Note: the PDK is modified. The flow below ran on IHP SG13G2 with a modified .lib file, in which the cells' delays, pin capacitances and power were randomly rescaled. The results are therefore not those of the original IHP SG13G2. The other PDK files (.lef, .gds, wire RC) are unchanged.

`src/rtl/ex_stage.sv`:
```
// ex_stage: execute stage of the five-stage MIPS pipeline.
// Logic, shift, move and HI/LO moves are combinational; DIV/DIVU use an
// iterative 32-step restoring divider that holds the pipeline via stallreq_o.
// Optional feature macro: DIV_EN (divider compiled in when defined).
module ex_stage (
   input  logic        clk,
   input  logic        rst,
   input  logic [7:0]  aluop_i,
   input  logic [2:0]  alusel_i,
   input  logic [31:0] reg1_i,
   input  logic [31:0] reg2_i,
   input  logic [4:0]  wd_i,
   input  logic        wreg_i,
   input  logic [31:0] hi_i,
   input  logic [31:0] lo_i,
   input  logic        mem_whilo_i,
   input  logic [31:0] mem_hi_i,
   input  logic [31:0] mem_lo_i,
   input  logic        wb_whilo_i,
   input  logic [31:0] wb_hi_i,
   input  logic [31:0] wb_lo_i,
   output logic [4:0]  wd_o,
   output logic        wreg_o,
   output logic [31:0] wdata_o,
   output logic        whilo_o,
   output logic [31:0] hi_o,
   output logic [31:0] lo_o,
   output logic        stallreq_o
);

   localparam int unsigned DW = 32;

   localparam logic [7:0] EXE_AND_OP  = 8'b00100100;
   localparam logic [7:0] EXE_OR_OP   = 8'b00100101;
   localparam logic [7:0] EXE_XOR_OP  = 8'b00100110;
   localparam logic [7:0] EXE_NOR_OP  = 8'b00100111;
   localparam logic [7:0] EXE_SLL_OP  = 8'b01111100;
   localparam logic [7:0] EXE_SRL_OP  = 8'b00000010;
   localparam logic [7:0] EXE_SRA_OP  = 8'b00000011;
   localparam logic [7:0] EXE_MOVZ_OP = 8'b00001010;
   localparam logic [7:0] EXE_MOVN_OP = 8'b00001011;
   localparam logic [7:0] EXE_MFHI_OP = 8'b00010000;
   localparam logic [7:0] EXE_MTHI_OP = 8'b00010001;
   localparam logic [7:0] EXE_MFLO_OP = 8'b00010010;
   localparam logic [7:0] EXE_MTLO_OP = 8'b00010011;
   localparam logic [7:0] EXE_DIV_OP  = 8'b00011010;
   localparam logic [7:0] EXE_DIVU_OP = 8'b00011011;

   localparam logic [2:0] EXE_RES_NOP   = 3'b000;
   localparam logic [2:0] EXE_RES_LOGIC = 3'b001;
   localparam logic [2:0] EXE_RES_SHIFT = 3'b010;
   localparam logic [2:0] EXE_RES_MOVE  = 3'b011;

   logic [DW-1:0] hi_fwd;
   logic [DW-1:0] lo_fwd;

   // HI/LO forwarding: MEM beats WB beats the committed registers
   always_comb begin
      hi_fwd = hi_i;
      lo_fwd = lo_i;
      if (mem_whilo_i) begin
         hi_fwd = mem_hi_i;
         lo_fwd = mem_lo_i;
      end else if (wb_whilo_i) begin
         hi_fwd = wb_hi_i;
         lo_fwd = wb_lo_i;
      end
   end

`ifdef DIV_EN
   localparam logic [1:0] ST_FREE   = 2'b00;
   localparam logic [1:0] ST_BYZERO = 2'b01;
   localparam logic [1:0] ST_ON     = 2'b10;
   localparam logic [1:0] ST_END    = 2'b11;

   logic [1:0]    state_q, state_d;
   logic [64:0]   rq_q;
   logic [DW-1:0] dvd_q, dvs_q;
   logic [5:0]    cnt_q;
   logic          sgn1_q, sgn2_q, signed_q;
   logic          div_op, div_s, div_end;
   logic [DW-1:0] abs1, abs2, quo_fix, rem_fix;
   logic [33:0]   trial;
   logic          ge;
   logic [32:0]   rem_new;

   assign div_op  = (aluop_i == EXE_DIV_OP) || (aluop_i == EXE_DIVU_OP);
   assign div_s   = (aluop_i == EXE_DIV_OP);
   assign div_end = (state_q == ST_END);
   assign abs1    = (div_s && reg1_i[DW-1]) ? (~reg1_i + 32'd1) : reg1_i;
   assign abs2    = (div_s && reg2_i[DW-1]) ? (~reg2_i + 32'd1) : reg2_i;

   // One restoring step: bring in the next dividend bit, subtract if it fits
   assign trial   = {rq_q[64:32], dvd_q[DW-1]};
   assign ge      = (trial >= {2'b00, dvs_q});
   assign rem_new = ge ? 33'(trial - {2'b00, dvs_q}) : trial[32:0];

   // Signed fix-up: quotient negative on sign mismatch, remainder follows dividend
   assign quo_fix = (signed_q && (sgn1_q ^ sgn2_q)) ? (~rq_q[31:0] + 32'd1) : rq_q[31:0];
   assign rem_fix = (signed_q && sgn1_q) ? (~rq_q[63:32] + 32'd1) : rq_q[63:32];

   // Divider state register
   always_ff @(posedge clk) begin
      if (rst) state_q <= ST_FREE;
      else     state_q <= state_d;
   end

   // Divider next-state
   always_comb begin
      state_d = state_q;
      case (state_q)
         ST_FREE:   if (div_op) state_d = (reg2_i == '0) ? ST_BYZERO : ST_ON;
         ST_BYZERO: state_d = ST_END;
         ST_ON:     if (cnt_q == 6'd31) state_d = ST_END;
         ST_END:    state_d = ST_FREE;
         default:   state_d = ST_FREE;
      endcase
   end

   // Divider datapath: operand capture in FREE, shift-subtract in ON
   always_ff @(posedge clk) begin
      if (rst) begin
         rq_q     <= '0;
         dvd_q    <= '0;
         dvs_q    <= '0;
         cnt_q    <= '0;
         sgn1_q   <= 1'b0;
         sgn2_q   <= 1'b0;
         signed_q <= 1'b0;
      end else if (state_q == ST_FREE) begin
         if (div_op) begin
            rq_q     <= '0;
            cnt_q    <= '0;
            dvd_q    <= abs1;
            dvs_q    <= abs2;
            sgn1_q   <= reg1_i[DW-1];
            sgn2_q   <= reg2_i[DW-1];
            signed_q <= div_s;
         end
      end else if (state_q == ST_ON) begin
         rq_q  <= {rem_new, rq_q[30:0], ge};
         dvd_q <= {dvd_q[DW-2:0], 1'b0};
         cnt_q <= cnt_q + 6'd1;
      end
   end
`else
   logic unused_clk;
   assign unused_clk = clk;
`endif

   // Result mux and write-back bundle; reset forces every output low
   always_comb begin
      wd_o       = wd_i;
      wreg_o     = wreg_i;
      wdata_o    = '0;
      whilo_o    = 1'b0;
      hi_o       = '0;
      lo_o       = '0;
      stallreq_o = 1'b0;
      case (alusel_i)
         EXE_RES_LOGIC: begin
            case (aluop_i)
               EXE_OR_OP:  wdata_o = reg1_i | reg2_i;
               EXE_AND_OP: wdata_o = reg1_i & reg2_i;
               EXE_XOR_OP: wdata_o = reg1_i ^ reg2_i;
               EXE_NOR_OP: wdata_o = ~(reg1_i | reg2_i);
               default:    wdata_o = '0;
            endcase
         end
         EXE_RES_SHIFT: begin
            case (aluop_i)
               EXE_SLL_OP: wdata_o = reg2_i << reg1_i[4:0];
               EXE_SRL_OP: wdata_o = reg2_i >> reg1_i[4:0];
               EXE_SRA_OP: wdata_o = 32'($signed(reg2_i) >>> reg1_i[4:0]);
               default:    wdata_o = '0;
            endcase
         end
         EXE_RES_MOVE: begin
            case (aluop_i)
               EXE_MFHI_OP: wdata_o = hi_fwd;
               EXE_MFLO_OP: wdata_o = lo_fwd;
               EXE_MOVN_OP: wdata_o = reg1_i;
               EXE_MOVZ_OP: wdata_o = reg1_i;
               default:     wdata_o = '0;
            endcase
         end
         EXE_RES_NOP: wdata_o = '0;
         default:     wdata_o = '0;
      endcase
      case (aluop_i)
         EXE_MOVN_OP: wreg_o = wreg_i & (reg2_i != '0);
         EXE_MOVZ_OP: wreg_o = wreg_i & (reg2_i == '0);
         EXE_MTHI_OP: begin
            whilo_o = 1'b1;
            hi_o    = reg1_i;
            lo_o    = lo_fwd;
         end
         EXE_MTLO_OP: begin
            whilo_o = 1'b1;
            hi_o    = hi_fwd;
            lo_o    = reg1_i;
         end
         EXE_DIV_OP, EXE_DIVU_OP: begin
            wreg_o = 1'b0;
`ifdef DIV_EN
            whilo_o    = div_end;
            hi_o       = div_end ? rem_fix : '0;
            lo_o       = div_end ? quo_fix : '0;
            stallreq_o = !div_end;
`endif
         end
         default: ;
      endcase
      if (rst) begin
         wd_o       = '0;
         wreg_o     = 1'b0;
         wdata_o    = '0;
         whilo_o    = 1'b0;
         hi_o       = '0;
         lo_o       = '0;
         stallreq_o = 1'b0;
      end
   end

endmodule

```
`config.mk`:
```
export PLATFORM = ihp-sg13g2
export DESIGN_NAME = ex_stage
export DESIGN_NICKNAME = d
export VERILOG_FILES = /design/src/rtl/ex_stage.sv
export SDC_FILE = /design/constraint.sdc
export NUM_CORES = 1
export LEC_CHECK = 0
export BUFFER_PORTS_ARGS = -buffer_cell sg13g2_buf_1
export CAP_MARGIN = 20
export CORE_MARGIN = 20
export CORE_UTILIZATION = 29
export DETAILED_ROUTE_END_ITERATION = 7
export LIB_FILES = /design/modified/sg13g2_stdcell_typ_1p20V_25C.lib
export PLACE_DENSITY_LB_ADDON = 0.15
export REMOVE_ABC_BUFFERS = 1
export SLEW_MARGIN = 25
export SYNTH_ARGS = -nofsm -noshare
export SYNTH_HDL_FRONTEND = slang
export SYNTH_SLANG_ARGS = --single-unit
```
`constraint.sdc`:
```
create_clock -name vclk -period 4.2
set_input_delay 1.26 -clock vclk [all_inputs]
set_output_delay 1.26 -clock vclk [all_outputs]
set_load 0.02 [all_outputs]
```
`ihp-sg13g2_excerpts/config.mk`:
```
# Excerpt of ihp-sg13g2/config.mk
# The design's config.mk overrides what is set with ?=.
export DONT_USE_CELLS += \
sg13g2_lgcp_1 \
sg13g2_sighold \
sg13g2_slgcp_1 \
sg13g2_dfrbp_2
export IO_PLACER_V ?= Metal2
export IO_PLACER_H ?= Metal3
export CORE_MARGIN ?= 17.5
export PLACE_DENSITY ?= 0.65
export MIN_ROUTING_LAYER    ?= Metal2
export MAX_ROUTING_LAYER    ?= Metal5
```
`ihp-sg13g2_excerpts/tech.lef`:
```
# Excerpt of ihp-sg13g2/lef/sg13g2_tech.lef
LAYER Metal1
  TYPE ROUTING ;
  DIRECTION HORIZONTAL ;
  PITCH 0.42 ;
  WIDTH 0.16 ;
END Metal1
LAYER Metal2
  TYPE ROUTING ;
  DIRECTION VERTICAL ;
  PITCH 0.48 ;
  WIDTH 0.20 ;
END Metal2
LAYER Metal3
  TYPE ROUTING ;
  DIRECTION HORIZONTAL ;
  PITCH 0.42 ;
  WIDTH 0.20 ;
END Metal3
LAYER Metal4
  TYPE ROUTING ;
  DIRECTION VERTICAL ;
  PITCH 0.48 ;
  WIDTH 0.20 ;
END Metal4
LAYER Metal5
  TYPE ROUTING ;
  DIRECTION HORIZONTAL ;
  PITCH 0.42 ;
  WIDTH 0.20 ;
END Metal5
# Excerpt of ihp-sg13g2/lef/sg13g2_stdcell.lef
SITE CoreSite
  CLASS CORE ;
  SIZE 0.48 BY 3.78 ;
END CoreSite
```
`ihp-sg13g2_excerpts/setRC.tcl`:
```
# Excerpt of ihp-sg13g2/setRC.tcl
# Resistance in kohm and capacitance in pF, per um of wire. Final timing uses extracted values instead.
set_layer_rc -layer Metal2 -resistance 2.53519E-03 -capacitance 1.69121E-04
set_layer_rc -layer Metal3 -resistance 1.54329E-03 -capacitance 1.82832E-04
set_layer_rc -layer Metal4 -resistance 6.31424E-04 -capacitance 1.66454E-04
set_layer_rc -layer Metal5 -resistance 6.84051E-04 -capacitance 8.57431E-05
set_wire_rc -signal -resistance 2.07259E-03 -capacitance 1.73072E-04
set_wire_rc -clock -resistance 2.48603E-03 -capacitance 1.44812E-04
```
`ihp-sg13g2_excerpts/modified/cells.lib`:
```
/* Modified .lib (not the original IHP SG13G2 values) */
/* Excerpt of the modified library that the flow read. It holds, for a selection of cell families,
   the type with the most instances after synthesis of the first run. It also covers part of the
   worst setup path after layout of the first run. Some of that path's arcs have their delay table,
   with only the index points near the path's slews and loads. Of an arc's conditions, only those
   that set its delay on the path are kept. Further tables are examples, with their first few index
   points only. Everything else is left out. */
/* /design/modified/sg13g2_stdcell_typ_1p20V_25C.lib (modified) */
library (sg13g2_stdcell_typ_1p20V_25C) {
  delay_model : table_lookup;
  capacitive_load_unit (1,pf);
  leakage_power_unit : "1pW";
  time_unit : "1ns";
  voltage_unit : "1V";
  input_threshold_pct_fall : 50;
  input_threshold_pct_rise : 50;
  nom_voltage : 1.2;
  output_threshold_pct_fall : 50;
  output_threshold_pct_rise : 50;
  slew_lower_threshold_pct_fall : 20;
  slew_lower_threshold_pct_rise : 20;
  slew_upper_threshold_pct_fall : 80;
  slew_upper_threshold_pct_rise : 80;
  power_lut_template (POWER_7x7ds1) {
    variable_1 : input_transition_time;
    variable_2 : total_output_net_capacitance;
  }
  lu_table_template (TIMING_DELAY_7x7ds1) {
    variable_1 : input_net_transition;
    variable_2 : total_output_net_capacitance;
  }
  cell (sg13g2_a21oi_1) {
    area : 9.072;
    cell_leakage_power : 82.4234;
    pin (Y) {
      direction : "output";
      function : "!((A1*A2)+B1)";
      internal_power () {
        related_pin : "B1";
        rise_power (POWER_7x7ds1) {
          index_1 ("0.0186, 0.0966");
          index_2 ("0.001, 0.0234, 0.039");
          values ( \
            "0.0015213, 0.00182483, 0.00179683", \
            "0.00148097, 0.00165601, 0.00168859" \
          );
        }
      }
    }
    pin (A1) {
      direction : "input";
      capacitance : 0.00340573;
    }
    pin (A2) {
      direction : "input";
      capacitance : 0.00344592;
    }
    pin (B1) {
      direction : "input";
      capacitance : 0.00325247;
    }
  }
  cell (sg13g2_a21oi_2) {
    area : 14.5152;
    pin (Y) {
      direction : "output";
      function : "!((A1*A2)+B1)";
      timing () {
        related_pin : "A1";
        timing_sense : negative_unate;
        timing_type : combinational;
        cell_rise (TIMING_DELAY_7x7ds1) {
          index_1 ("0.0186, 0.0966");
          index_2 ("0.001, 0.0468, 0.078");
          values ( \
            "0.0478119, 0.199942, 0.301282", \
            "0.0753736, 0.2362, 0.338055" \
          );
        }
      }
    }
    pin (A1) {
      direction : "input";
      capacitance : 0.00656874;
    }
    pin (A2) {
      direction : "input";
      capacitance : 0.00687072;
    }
    pin (B1) {
      direction : "input";
      capacitance : 0.00637332;
    }
  }
  cell (sg13g2_and2_1) {
    area : 9.072;
    cell_leakage_power : 93.5748;
    pin (X) {
      direction : "output";
      function : "(A*B)";
      timing () {
        related_pin : "A";
        timing_sense : positive_unate;
        timing_type : combinational;
        cell_rise (TIMING_DELAY_7x7ds1) {
          index_1 ("0.0186, 0.0966");
          index_2 ("0.001, 0.0234, 0.039");
          values ( \
            "0.0609937, 0.124275, 0.164482", \
            "0.0906082, 0.154785, 0.194922" \
          );
        }
      }
    }
    pin (A) {
      direction : "input";
      capacitance : 0.00264426;
    }
    pin (B) {
      direction : "input";
      capacitance : 0.00263756;
    }
  }
  cell (sg13g2_buf_16) {
    area : 45.36;
    pin (X) {
      direction : "output";
      function : "A";
      timing () {
        related_pin : "A";
        timing_sense : positive_unate;
        timing_type : combinational;
        cell_fall (TIMING_DELAY_7x7ds1) {
          index_1 ("0.0186, 0.0966");
          index_2 ("0.001, 0.3744, 0.624");
          values ( \
            "0.0896345, 0.183975, 0.234743", \
            "0.142223, 0.238401, 0.289044" \
          );
        }
      }
    }
    pin (A) {
      direction : "input";
      capacitance : 0.0160269;
    }
  }
  cell (sg13g2_buf_2) {
    area : 9.072;
    cell_leakage_power : 137.974;
    pin (X) {
      direction : "output";
      function : "A";
    }
    pin (A) {
      direction : "input";
      capacitance : 0.0024621;
    }
  }
  cell (sg13g2_inv_1) {
    area : 5.4432;
    cell_leakage_power : 68.0435;
    pin (Y) {
      direction : "output";
      function : "!(A)";
      timing () {
        related_pin : "A";
        timing_sense : negative_unate;
        timing_type : combinational;
        cell_rise (TIMING_DELAY_7x7ds1) {
          index_1 ("0.0186, 0.0966");
          index_2 ("0.001, 0.0234");
          values ( \
            "0.0166574, 0.0687665", \
            "0.0322651, 0.103177" \
          );
        }
      }
    }
    pin (A) {
      direction : "input";
      capacitance : 0.00309685;
    }
  }
  cell (sg13g2_mux2_1) {
    area : 18.144;
    cell_leakage_power : 172.437;
    pin (X) {
      direction : "output";
      function : "(!S*A0)+(S*A1)";
      timing () {
        related_pin : "A0";
        timing_sense : positive_unate;
        timing_type : combinational;
        cell_rise (TIMING_DELAY_7x7ds1) {
          index_1 ("0.0186, 0.0966");
          index_2 ("0.001, 0.0234, 0.039");
          values ( \
            "0.0730967, 0.138437, 0.179507", \
            "0.105955, 0.171603, 0.212762" \
          );
        }
      }
      internal_power () {
        related_pin : "S";
        rise_power (POWER_7x7ds1) {
          index_1 ("0.0186, 0.0966");
          index_2 ("0.001, 0.0234, 0.039");
          values ( \
            "0.00771525, 0.00803876, 0.00806214", \
            "0.00763762, 0.00794472, 0.00799436" \
          );
        }
      }
    }
    pin (A0) {
      direction : "input";
      capacitance : 0.00328105;
    }
    pin (A1) {
      direction : "input";
      capacitance : 0.00340384;
    }
    pin (S) {
      direction : "input";
      capacitance : 0.00595937;
    }
  }
  cell (sg13g2_nand2_1) {
    area : 7.2576;
    cell_leakage_power : 86.1203;
    pin (Y) {
      direction : "output";
      function : "!(A*B)";
    }
    pin (A) {
      direction : "input";
      capacitance : 0.00265506;
    }
    pin (B) {
      direction : "input";
      capacitance : 0.00273987;
    }
  }
  cell (sg13g2_nand3_1) {
    area : 9.072;
    pin (Y) {
      direction : "output";
      function : "!(A*B*C)";
      timing () {
        related_pin : "A";
        timing_sense : negative_unate;
        timing_type : combinational;
        cell_fall (TIMING_DELAY_7x7ds1) {
          index_1 ("0.174, 0.3294");
          index_2 ("0.001, 0.0234");
          values ( \
            "0.100191, 0.295225", \
            "0.126531, 0.364112" \
          );
        }
      }
    }
    pin (A) {
      direction : "input";
      capacitance : 0.00264939;
    }
    pin (B) {
      direction : "input";
      capacitance : 0.00276873;
    }
    pin (C) {
      direction : "input";
      capacitance : 0.00274084;
    }
  }
  cell (sg13g2_nor2_1) {
    area : 7.2576;
    cell_leakage_power : 96.1913;
    pin (Y) {
      direction : "output";
      function : "!(A+B)";
    }
    pin (A) {
      direction : "input";
      capacitance : 0.00282783;
    }
    pin (B) {
      direction : "input";
      capacitance : 0.00271473;
    }
  }
  cell (sg13g2_nor3_2) {
    area : 16.3296;
    pin (Y) {
      direction : "output";
      function : "!(A+B+C)";
      timing () {
        related_pin : "C";
        timing_sense : negative_unate;
        timing_type : combinational;
        cell_rise (TIMING_DELAY_7x7ds1) {
          index_1 ("0.0966, 0.174");
          index_2 ("0.001, 0.0468");
          values ( \
            "0.0945573, 0.384661", \
            "0.113956, 0.426289" \
          );
        }
      }
    }
    pin (A) {
      direction : "input";
      capacitance : 0.00535651;
    }
    pin (B) {
      direction : "input";
      capacitance : 0.00534917;
    }
    pin (C) {
      direction : "input";
      capacitance : 0.00518182;
    }
  }
  cell (sg13g2_o21ai_1) {
    area : 9.072;
    cell_leakage_power : 139.304;
    pin (Y) {
      direction : "output";
      function : "!((A1+A2)*B1)";
      timing () {
        related_pin : "B1";
        timing_sense : negative_unate;
        timing_type : combinational;
        when : "(!A1 * A2)";
        cell_rise (TIMING_DELAY_7x7ds1) {
          index_1 ("0.0186, 0.0966, 0.174");
          index_2 ("0.001, 0.0234, 0.039");
          values ( \
            "0.0296188, 0.117365, 0.176451", \
            "0.056491, 0.166399, 0.22677", \
            "0.0706389, 0.207298, 0.272614" \
          );
        }
      }
      internal_power () {
        related_pin : "B1";
        rise_power (POWER_7x7ds1) {
          index_1 ("0.0186, 0.0966, 0.174");
          index_2 ("0.001, 0.0234, 0.039");
          values ( \
            "0.00115651, 0.00150723, 0.00150202", \
            "0.00105178, 0.00134604, 0.00137266", \
            "0.00115304, 0.00124726, 0.00134038" \
          );
        }
      }
    }
    pin (A1) {
      direction : "input";
      capacitance : 0.00306811;
    }
    pin (A2) {
      direction : "input";
      capacitance : 0.00303995;
    }
    pin (B1) {
      direction : "input";
      capacitance : 0.00292076;
    }
  }
  cell (sg13g2_or2_1) {
    area : 9.072;
    cell_leakage_power : 85.0223;
    pin (X) {
      direction : "output";
      function : "(A+B)";
      timing () {
        related_pin : "A";
        timing_sense : positive_unate;
        timing_type : combinational;
        cell_rise (TIMING_DELAY_7x7ds1) {
          index_1 ("0.0186, 0.0966, 0.174");
          index_2 ("0.001, 0.0234, 0.039");
          values ( \
            "0.0783497, 0.170054, 0.230426", \
            "0.130007, 0.222439, 0.282884", \
            "0.163321, 0.256961, 0.31735" \
          );
        }
      }
    }
    pin (A) {
      direction : "input";
      capacitance : 0.00254281;
    }
    pin (B) {
      direction : "input";
      capacitance : 0.00236603;
    }
  }
  cell (sg13g2_tielo) {
    area : 7.2576;
    cell_leakage_power : 41.0721;
    pin (L_LO) {
      direction : "output";
      function : "0";
    }
  }
  cell (sg13g2_xor2_1) {
    area : 14.5152;
    cell_leakage_power : 206.995;
    pin (X) {
      direction : "output";
      function : "(A^B)";
      timing () {
        related_pin : "A";
        timing_sense : non_unate;
        timing_type : combinational;
        cell_rise (TIMING_DELAY_7x7ds1) {
          index_1 ("0.0186, 0.0966");
          index_2 ("0.001, 0.0234, 0.039");
          values ( \
            "0.0622498, 0.202107, 0.297895", \
            "0.09258, 0.237193, 0.333293" \
          );
        }
      }
    }
    pin (A) {
      direction : "input";
      capacitance : 0.00528565;
    }
    pin (B) {
      direction : "input";
      capacitance : 0.00472476;
    }
  }
}
```
(results with the modified .lib)
Use of the excerpt's cells after synthesis of the first run
Cells by type: a21oi_1 (number 196, total area 1778.1 um^2); o21ai_1 (number 195, total area 1769.0 um^2); nand2_1 (number 153, total area 1110.4 um^2); mux2_1 (number 136, total area 2467.6 um^2); buf_2 (number 99, total area 898.1 um^2); nor2_1 (number 94, total area 682.2 um^2); and2_1 (number 37, total area 335.7 um^2); xor2_1 (number 33, total area 479.0 um^2); nand3_1 (number 30, total area 272.2 um^2); inv_1 (number 22, total area 119.8 um^2); or2_1 (number 14, total area 127.0 um^2); nor3_2 (number 11, total area 179.6 um^2); buf_16 (number 4, total area 181.4 um^2); tielo (number 1, total area 7.3 um^2); other types (23) (number 480, total area 7361.8 um^2); all cells (number 1505, total area 17769.2 um^2).

Worst setup path after layout of the first run, arc by arc
With extracted wires. A load is pins plus wire; the timer also models wire resistance, so a delay can differ from the table's value at that load.

Kind: in2out. Arrival at the input port: 1.2600 ns.

Arcs: buf_16 (timing arc A -> X, edge in and out fall -> fall, input wire delay 0.0002 ns, slew at the input 0.0005 ns, fanout 3, load capacitance 0.0110 pF, arc delay 0.0799 ns); buf_1 (timing arc A -> X, edge in and out fall -> fall, input wire delay 0.0001 ns, slew at the input 0.0248 ns, fanout 1, load capacitance 0.0064 pF, arc delay 0.0974 ns); nor4_2 (timing arc B -> Y, edge in and out fall -> rise, input wire delay 0.0001 ns, slew at the input 0.0414 ns, fanout 2, load capacitance 0.0114 pF, arc delay 0.2396 ns); nand3_1 (timing arc A -> Y, edge in and out rise -> fall, input wire delay 0.0002 ns, slew at the input 0.2074 ns, fanout 2, load capacitance 0.0104 pF, arc delay 0.1911 ns); nor3_2 (timing arc C -> Y, edge in and out fall -> rise, input wire delay 0.0002 ns, slew at the input 0.1545 ns, fanout 2, load capacitance 0.0209 pF, arc delay 0.2423 ns); buf_8 (timing arc A -> X, edge in and out rise -> rise, input wire delay 0.0002 ns, slew at the input 0.2358 ns, fanout 7, load capacitance 0.1172 pF, arc delay 0.2525 ns); buf_8 (timing arc A -> X, edge in and out rise -> rise, input wire delay 0.0094 ns, slew at the input 0.1095 ns, fanout 2, load capacitance 0.0122 pF, arc delay 0.1452 ns); a22oi_1 (timing arc A2 -> Y, edge in and out rise -> fall, input wire delay 0.0001 ns, slew at the input 0.0341 ns, fanout 1, load capacitance 0.0095 pF, arc delay 0.1017 ns); o21ai_1 (timing arc B1 -> Y, edge in and out fall -> rise, input wire delay 0.0002 ns, slew at the input 0.1183 ns, fanout 1, load capacitance 0.0184 pF, arc delay 0.1516 ns); a21oi_2 (timing arc B1 -> Y, edge in and out rise -> fall, input wire delay 0.0005 ns, slew at the input 0.2416 ns, fanout 1, load capacitance 0.0103 pF, arc delay 0.0894 ns); a21oi_2 (timing arc A1 -> Y, edge in and out fall -> rise, input wire delay 0.0001 ns, slew at the input 0.0815 ns, fanout 1, load capacitance 0.0237 pF, arc delay 0.1485 ns); buf_8 (timing arc A -> X, edge in and out rise -> rise, input wire delay 0.0010 ns, slew at the input 0.1475 ns, fanout 1, load capacitance 0.0234 pF, arc delay 0.1688 ns).

Data arrival time: 3.1808 ns. Data required time: 2.9400 ns. Setup slack: -0.2408 ns.

(results with the modified .lib)
==> results of run 1 <==
-- how the worst max path moves through the flow --
stage	start	end	slack, ps	cells after the start
after floorplan	aluop_i[6]	lo_o[8]	-340	4
after global placement	reg1_i[0]	wdata_o[19]	-480	14
after detailed placement	reg1_i[0]	wdata_o[19]	-480	14
after CTS	aluop_i[7]	wdata_o[11]	-290	11
after global routing	aluop_i[7]	wdata_o[31]	-390	13
final	aluop_i[5]	wdata_o[16]	-240	12
-- power groups by stage --
| stage | registers, µW | logic, µW | clock network [µW] |
|---|---|---|---|
| after detailed placement | 0 | 765 | 0 |
| after CTS | 0 | 803 | 0 |
| after global placement | 0 | 753 | 0 |
| after floorplan | 0 | 321 | 0 |
| after global routing | 0 | 897 | 0 |
-- cell usage in the layout (no fill, tap or decap), drive strengths merged, types with 37 or more instances in the layout --
cell | Yosys | routed
a21oi | 196 | 196
mux2 | 137 | 137
o21ai | 195 | 195
nand2 | 155 | 155
nor2b | 71 | 71
buf | 251 | 1028
mux4 | 60 | 60
a221oi | 74 | 74
and2 | 37 | 37
nor2 | 97 | 97
-- layer usage --
layer | track usage, % | vias to the layer above | part of all wire (%)
Metal1 | - | 7043 | -
Metal2 | 27.1 | 6434 | 49
Metal3 | 19.1 | 461 | 46
Metal4 | 0.178 | 9 | 4.3
Metal5 | 0 | - | 0.084
-- cell type report --
type	instances	area [µm²]
Multi-Input combinational cell	1229	15100
Tie cell	1	7.26
Fill cell	3859	32500
Timing Repair Buffer	1028	12100
Inverter	24	156
-- kinds of logic (layout without fill, tap and decap cells) --
group | Yosys count | in the layout
xor gates and xnor gates | 33 | 33
and+or+nand+nor | 496 | 496
buffers and inverters | 275 | 1052
AOI/OAI and AO/OA | 503 | 503
other | 1 | 1
muxes | 197 | 197
-- metrics by stage --
step | hold slack (ps) | cell area [µm²] | worst slack [ps]
final | 2820 | 27300 | -241
after global routing | 2850 | 27300 | -392
after CTS | 2820 | 25700 | -286
after detailed placement | 2840 | 23600 | -479
after global placement | 2840 | 23600 | -483
after floorplan | 2580 | 14800 | -344
-- critical path, cell delays in order --
cell	delay (ps)
buf_16	80
buf_1	100
nor4_2	240
nand3_1	190
nor3_2	240
buf_8	250
buf_8	150
a22oi_1	100
o21ai_1	150
a21oi_2	90
a21oi_2	150
buf_8	170
-- repair_timing --
item	in CTS	in global routing
setup buffers	67	21
hold endpoints to repair	0	0
pin swaps	84	76
setup endpoints to repair	55	98
resized for setup	272	178
==> impl_metrics.env, run 1 <==
export IMPL_synth_xor_area_share_pct=2.70
export IMPL_routed_wl_metal4_um=3260
export IMPL_p_per_area_nw_per_um2=30.4
export IMPL_wl_metal2_um=37500
export IMPL_fin_crit_sh_pct=106
export IMPL_status="complete, but fails checks"
export IMPL_grt_pass1_vias=14000
export IMPL_taps=0
export IMPL_layout_area_seq_um2=0
export IMPL_p_switching_uw=460
export IMPL_rsz0062_at_grt="yes"
export IMPL_coreArea_um2=59800
export IMPL_postCtsHoldBufs=0
export IMPL_drive_above_1_share_pct=21.2
export IMPL_cp_max_fo=7
export IMPL_final_core_util_pct=45.7
export IMPL_grt_usage_pct=11.4
export IMPL_post_synth_cell_area_avg_um2=11.8
export IMPL_max_freq_mhz=225
export IMPL_wl_metal3_um=35000
export IMPL_min_to="wreg_o"
export IMPL_die_y_um=288
export IMPL_grt_first_pass_wirelength_um=107000
export IMPL_sequential_cell_total=0
export IMPL_synth_area_leader_cell="mux2_1"
export IMPL_initial_core_util_pct=29.7
export IMPL_rows=64
export IMPL_nClkBuffers=0
export IMPL_fin_cells=2282
export IMPL_hold_viol=0
export IMPL_drt_pass1_iterations=5
export IMPL_hold_class="primary input to primary output"
export IMPL_peakVddDrop_uv=835
export IMPL_io_buffers=379
export IMPL_setup_viol=32
export IMPL_dieArea_um2=82700
export IMPL_min_period_ps=4440
export IMPL_grt_max_degree=9
export IMPL_syn_instance_count=1505
export IMPL_power_group_top="combinational logic"
export IMPL_synth_area_um2=17800
export IMPL_wl_per_cell_um=33.2
export IMPL_vias=13900
export IMPL_finalMaxSlewViolations=0
export IMPL_crit_arrival_ps=3180
export IMPL_drv_fanout=0
export IMPL_p_total_uw=830
export IMPL_pwr_share_seq_pct=0
export IMPL_violations="setup timing"
export IMPL_netlist_top_cells_count="a21oi_1 (196), o21ai_1 (195), nand2_1 (153)"
export IMPL_combPwrFrac_pct=99.8
export IMPL_p_leak_uw=1.64
export IMPL_setup_tns_ps=-4110
export IMPL_end_kind="primary output"
export IMPL_grt_overflow_total=0
export IMPL_p_comb_uw=829
export IMPL_wl_um=75900
export IMPL_maxSlewHeadroom_pct=84.0
export IMPL_yosys_top_cells_area="mux2_1 (14%), mux4_1 (13%), a21oi_1 (10%)"
export IMPL_synth_compound_area_share_pct=28.4
export IMPL_worstSetupPathType="primary input to primary output"
export IMPL_antenna_found_initial=0
export IMPL_p_sw_share_pct=55.4
export IMPL_antenna_cells=0
export IMPL_ant_nets=0
export IMPL_dpl_cell_count=2226
export IMPL_via_per_inst=6.11
export IMPL_worst_slew_pin_slew_ps=400
export IMPL_start_kind="primary input"
export IMPL_muxShareOfSynthArea_pct=26.9
export IMPL_dr_first_iter_drc_count=939
export IMPL_hold_depth=4
export IMPL_drc_errors=0
export IMPL_die_w_um=288
export IMPL_synth_comb_area_leader="compound AO/OA/AOI/OAI gates"
export IMPL_cap_violations=0
export IMPL_synth_seq_area_share_pct=0
export IMPL_synth_most_common_cell="a21oi_1"
export IMPL_fin_nets=2561
export IMPL_area_delta_synth_final_pct=53.9
export IMPL_ys_types=37
export IMPL_min_from="wreg_i"
export IMPL_synth_top_cell_area_share_pct=13.9
export IMPL_pg_seq_uw=0
export IMPL_gp_congestion=0.581
export IMPL_hpwlAfterDp_um=65500
export IMPL_setup_ws_ps=-241
export IMPL_synthSimpleGateAreaFrac_pct=24.4
export IMPL_yosysWarnings=0
export IMPL_internal_power_uw=369
export IMPL_worstPathRequired_ps=2940
export IMPL_ios=381
No activity file was read; power rests on OpenSTA's default activity.
==> inputs of run 2 (changes only) <==
--- a/config.mk
+++ b/config.mk
@@ -7,12 +7,14 @@
 export LEC_CHECK = 0
 export BUFFER_PORTS_ARGS = -buffer_cell sg13g2_buf_1
 export CAP_MARGIN = 20
+export CORE_ASPECT_RATIO = 0.6
 export CORE_MARGIN = 20
-export CORE_UTILIZATION = 29
+export CORE_UTILIZATION = 57
 export DETAILED_ROUTE_END_ITERATION = 7
 export LIB_FILES = /design/modified/sg13g2_stdcell_typ_1p20V_25C.lib
 export PLACE_DENSITY_LB_ADDON = 0.15
 export REMOVE_ABC_BUFFERS = 1
+export SKIP_LAST_GASP = 1
 export SLEW_MARGIN = 25
 export SYNTH_ARGS = -nofsm -noshare
 export SYNTH_HDL_FRONTEND = slang
(results with the modified .lib)
==> run 2 against run 1 <==
Compared with the run above:
- the run still ends with setup timing unresolved
- count of clock-buffer cells in the layout unchanged
- die area down 43%
- sequential cell count stayed put
- total power is 2.7% lower
- sequential share of layout area unchanged
- first-iteration DRC count grew 63%
- cell count fell by 2.8%
- largest power group unchanged
==> impl_metrics.env, run 2 (synthesis gave the netlist of run 1 again) <==
export IMPL_status="complete, but fails checks"
export IMPL_violations="setup timing"
export IMPL_hpwlAfterDp_um=60000
export IMPL_dp_slack_ps=-340
export IMPL_p_per_area_nw_per_um2=32.8
export IMPL_fin_nets=2497
export IMPL_drt_pass1_iterations=5
export IMPL_min_to="wreg_o"
export IMPL_hold_depth=4
export IMPL_sequential_cell_total=0
export IMPL_drc_errors=0
export IMPL_wl_per_cell_um=32.4
export IMPL_ant_nets=0
export IMPL_layout_common_cells="buf_1 (665), o21ai_1 (195), a21oi_1 (184)"
export IMPL_via_per_inst=6.76
export IMPL_hold_viol=0
export IMPL_p_comb_uw=807
export IMPL_p_sw_share_pct=56.9
export IMPL_crit_arrival_ps=3250
export IMPL_setup_viol=33
export IMPL_p_leak_uw=0.436
export IMPL_postCtsHoldBufs=0
export IMPL_grt_overflow_total=0
export IMPL_internal_power_uw=348
export IMPL_grt_pass1_vias=14000
export IMPL_rows=35
export IMPL_drive_above_1_share_pct=16.4
export IMPL_io_buffers=379
export IMPL_gp_congestion=0.682
export IMPL_drv_fanout=0
export IMPL_die_y_um=177
export IMPL_p_switching_uw=459
export IMPL_area_delta_synth_final_pct=38.6
export IMPL_coreArea_um2=30100
export IMPL_dr_first_iter_drc_count=1529
export IMPL_dieArea_um2=47400
export IMPL_layout_area_seq_um2=0
export IMPL_fin_crit_sh_pct=107
export IMPL_ios=381
export IMPL_cp_max_fo=3
export IMPL_nFillCells=1316
export IMPL_rsz0062_at_grt="yes"
export IMPL_start_kind="primary input"
export IMPL_worstSetupPathType="primary input to primary output"
export IMPL_peakVddDrop_uv=645
export IMPL_setup_ws_ps=-309
export IMPL_pg_seq_uw=0
export IMPL_grt_max_degree=9
export IMPL_power_group_top="combinational logic"
export IMPL_setup_tns_ps=-6380
export IMPL_antenna_cells=0
export IMPL_worst_slew_pin_slew_ps=463
export IMPL_combPwrFrac_pct=100.0
export IMPL_antenna_found_initial=0
export IMPL_worstPathRequired_ps=2940
export IMPL_nClkBuffers=0
export IMPL_layout_commonest_cell="buf_1"
export IMPL_die_w_um=268
export IMPL_grt_usage_pct=18.5
export IMPL_finalMaxSlewViolations=0
export IMPL_taps=0
export IMPL_min_from="wreg_i"
export IMPL_max_freq_mhz=222
export IMPL_initial_core_util_pct=59.0
export IMPL_wl_um=71900
export IMPL_end_kind="primary output"
export IMPL_maxSlewHeadroom_pct=81.5
export IMPL_grt_first_pass_wirelength_um=103000
export IMPL_hold_class="primary input to primary output"
export IMPL_cap_violations=0
export IMPL_pwr_share_seq_pct=0
export IMPL_vias=15000
export IMPL_min_period_ps=4510
run 2: changes by cell type in the layout (fill, tap and decap cells not counted), sizes merged:
cell  previous run  this run
buf           1028       964
run 2: layout make-up:
class	instances	area, µm²	share of cell area (%)
timing repair buffer	964	9660	39.2
multi-input combinational	1229	14800	60.2
inverter	24	142	0.575
tie	1	7.26	0.0295
run 2: worst max-delay path, stage by stage:
cell and delay [ps]:
buf_16 80, buf_8 100, nor4_2 250, nand3b_1 210
buf_1 170, or3_2 390, buf_8 190, o21ai_1 180
a221oi_1 90, a21oi_1 130, buf_2 200
run 2: metal layers:
metal	share of wire [%]	wire, µm	vias to the layer above	GRT usage [%]
Metal2	44	31600	6734	43.4
Metal1	-	-	6900	-
Metal5	3.0	2180	-	1.63
Metal4	9.7	6990	134	0.899
Metal3	43	31100	1227	29.7
run 2: power groups by stage:
stage | clock network (µW) | registers [µW] | logic, µW
floorplan | 0 | 0 | 321
global placement | 0 | 0 | 708
detailed placement | 0 | 0 | 734
CTS | 0 | 0 | 764
global route | 0 | 0 | 850
run 2: per-stage QoR:
stage / utilization, % / instances / area, µm² / power (µW) / hold WS (ps)
global placement: 76.2 / 2176 / 22900 / 708 / 2820
CTS: 79.8 / 2207 / 24000 / 764 / 2800
global route: 81.8 / 2218 / 24600 / 850 / 2850
detailed placement: 76.2 / 2176 / 22900 / 734 / 2820
floorplan: - / 1254 / 14800 / 321 / 2580
finish: 81.8 / 2218 / 24600 / 808 / 2820
run 2: what timing repair did:
item / 4_1_cts / 5_1_grt
resized for setup: 143 / 103
setup buffers: 34 / 13
pin swaps: 65 / 47
setup endpoints to repair: 51 / 96
run 2: worst max path at each step:
stage               start          end  slack [ps]  cells after the start
2_1_floorplan  aluop_i[6]      lo_o[8]        -340                      4
3_3_place_gp    reg1_i[0]  wdata_o[14]        -340                     11
3_5_place_dp   aluop_i[0]  wdata_o[10]        -340                     10
4_1_cts        aluop_i[7]  wdata_o[30]        -150                     11
5_1_grt        aluop_i[2]  wdata_o[12]        -370                     11
6_report       aluop_i[2]  wdata_o[12]        -310                     11
==> inputs of run 3 (changes only) <==
--- a/config.mk
+++ b/config.mk
@@ -11,6 +11,7 @@
 export CORE_MARGIN = 20
 export CORE_UTILIZATION = 57
 export DETAILED_ROUTE_END_ITERATION = 7
+export GPL_TIMING_DRIVEN = 0
 export LIB_FILES = /design/modified/sg13g2_stdcell_typ_1p20V_25C.lib
 export PLACE_DENSITY_LB_ADDON = 0.15
 export REMOVE_ABC_BUFFERS = 1
(results with the modified .lib)
==> run 3 against run 2 <==
Compared with the run above:
- the run still ends with setup timing unresolved
- highest routed layer unchanged
- sequential cell count unchanged
- combinational power up 7.3%
- critical path depth up 2
- global-route usage up 1.4 points
- critical endpoint is now wdata_o[26]
- sequential share of layout area unchanged
- largest cell class unchanged
- worst hold slack better by 27 ps
- first-iteration DRC count up 27%
- largest power group unchanged
- critical path type unchanged
==> impl_metrics.env, run 3 (synthesis gave the netlist of run 1 again) <==
export IMPL_wl_metal3_um=32700
export IMPL_crit_top_cell="buf_8"
export IMPL_drt_pass1_iterations=5
export IMPL_io_buffers=379
export IMPL_drc_errors=0
export IMPL_gp_congestion=0.630
export IMPL_antenna_found_initial=0
export IMPL_worstPathRequired_ps=2940
export IMPL_worstSetupPathType="primary input to primary output"
export IMPL_crit_slowest_cell="a221oi_1"
export IMPL_vias=15300
export IMPL_layout_area_seq_um2=0
export IMPL_end_kind="primary output"
export IMPL_p_switching_uw=487
export IMPL_cp_max_fo=8
export IMPL_min_period_ps=4650
export IMPL_hpwlAfterDp_um=58900
export IMPL_initial_core_util_pct=59.0
export IMPL_antenna_cells=0
export IMPL_via_per_inst=7.55
export IMPL_die_y_um=177
export IMPL_grt_overflow_total=0
export IMPL_wl_metal2_um=32300
export IMPL_pwr_share_seq_pct=0
export IMPL_crit_arrival_ps=3390
export IMPL_path_cells="buf_4, buf_8, buf_8, inv_4, buf_16, nor3_2, a221oi_1, a221oi_1, buf_1, nor3_2, or4_1, a21o_1, buf_8"
export IMPL_start_kind="primary input"
export IMPL_dr_first_iter_drc_count=1947
export IMPL_p_comb_uw=866
export IMPL_grt_first_pass_wirelength_um=109000
export IMPL_p_sw_share_pct=56.2
export IMPL_ant_nets=0
export IMPL_setup_ws_ps=-450
export IMPL_layout_commonest_cell="buf_1"
export IMPL_power_group_top="combinational logic"
export IMPL_die_w_um=268
export IMPL_dieArea_um2=47400
export IMPL_maxSlewHeadroom_pct=81.9
export IMPL_nFillCells=1161
export IMPL_dpl_cell_count=1906
export IMPL_coreArea_um2=30100
export IMPL_wl_um=79900
export IMPL_finalMaxSlewViolations=0
export IMPL_taps=0
export IMPL_status="complete, but fails checks"
export IMPL_routed_wl_metal4_um=11700
export IMPL_cpPeakStageDelay_ps=310
export IMPL_setup_viol=33
export IMPL_pg_seq_uw=0
export IMPL_rows=35
export IMPL_grt_max_degree=9
export IMPL_grt_pass1_vias=14000
export IMPL_fin_cells=2033
export IMPL_peakVddDrop_uv=1030
export IMPL_p_leak_uw=0.465
export IMPL_fin_nets=2312
export IMPL_setup_tns_ps=-9840
export IMPL_violations="setup timing"
export IMPL_wl_per_cell_um=39.3
export IMPL_hold_viol=0
export IMPL_layout_common_cells="buf_1 (462), o21ai_1 (195), a21oi_1 (180)"
export IMPL_cap_violations=0
export IMPL_max_freq_mhz=215
export IMPL_hold_class="primary input to primary output"
export IMPL_rsz0062_at_grt="yes"
export IMPL_ios=381
export IMPL_fin_crit_sh_pct=111
export IMPL_drive_above_1_share_pct=20.1
export IMPL_sequential_cell_total=0
export IMPL_postCtsHoldBufs=0
export IMPL_internal_power_uw=379
export IMPL_drv_fanout=0
export IMPL_grt_usage_pct=19.9
export IMPL_p_per_area_nw_per_um2=34.9
export IMPL_worst_slew_pin_slew_ps=454
export IMPL_combPwrFrac_pct=100.0
export IMPL_area_delta_synth_final_pct=39.7
export IMPL_nClkBuffers=0
[run 3: routing by layer]
| metal | part of all wire, % | GRT usage (%) |
|---|---|---|
| Metal4 | 15 | 2.96 |
| Metal3 | 41 | 31.4 |
| Metal5 | 3.9 | 1.76 |
| Metal2 | 40 | 45.2 |
[run 3: layout make-up]
cell class	instances	area [µm²]	area share, %
multi-input combinational	1229	15000	60.2
timing repair buffer	779	9690	39.0
tie	1	7.26	0.0292
inverter	24	174	0.702
[run 3: critical path: cells and delay by family]
kind / cells / cell delay [ps]
buffers and inverters: 7 / 910
and+or+nand+nor: 3 / 560
AOI/OAI and AO/OA: 3 / 640
[run 3: power by group through the flow]
stage	clock [µW]	combinational [µW]	sequential [µW]
3_3_place_gp	0	681	0
3_5_place_dp	0	645	0
2_1_floorplan	0	321	0
4_1_cts	0	776	0
5_1_grt	0	900	0
[run 3: stage by stage]
| stage | cell area (µm²) | util (%) | setup WS, ps | total power (µW) | hold WS, ps |
|---|---|---|---|---|---|
| 5_1_grt | 24800 | 82.5 | -465 | 900 | 2860 |
| 6_report | 24800 | 82.5 | -450 | 866 | 2840 |
| 3_3_place_gp | 17500 | 58.2 | -5290 | 681 | 2820 |
| 2_1_floorplan | 14800 | - | -344 | 321 | 2580 |
| 4_1_cts | 23800 | 78.9 | -273 | 776 | 2810 |
| 3_5_place_dp | 19500 | 64.8 | -2310 | 645 | 2830 |
[run 3: worst paths after layout]
| kind | endpoint | from | cells after the start |
|---|---|---|---|
| max | wdata_o[26] | reg1_i[1] | 13 |
| min | wreg_o | wreg_i | 4 |
[run 3: repair_timing]
item,in CTS,in global routing
pin swaps,88,56
resized for setup,587,140
endpoints found under the setup margin,103,73
setup buffers,110,51
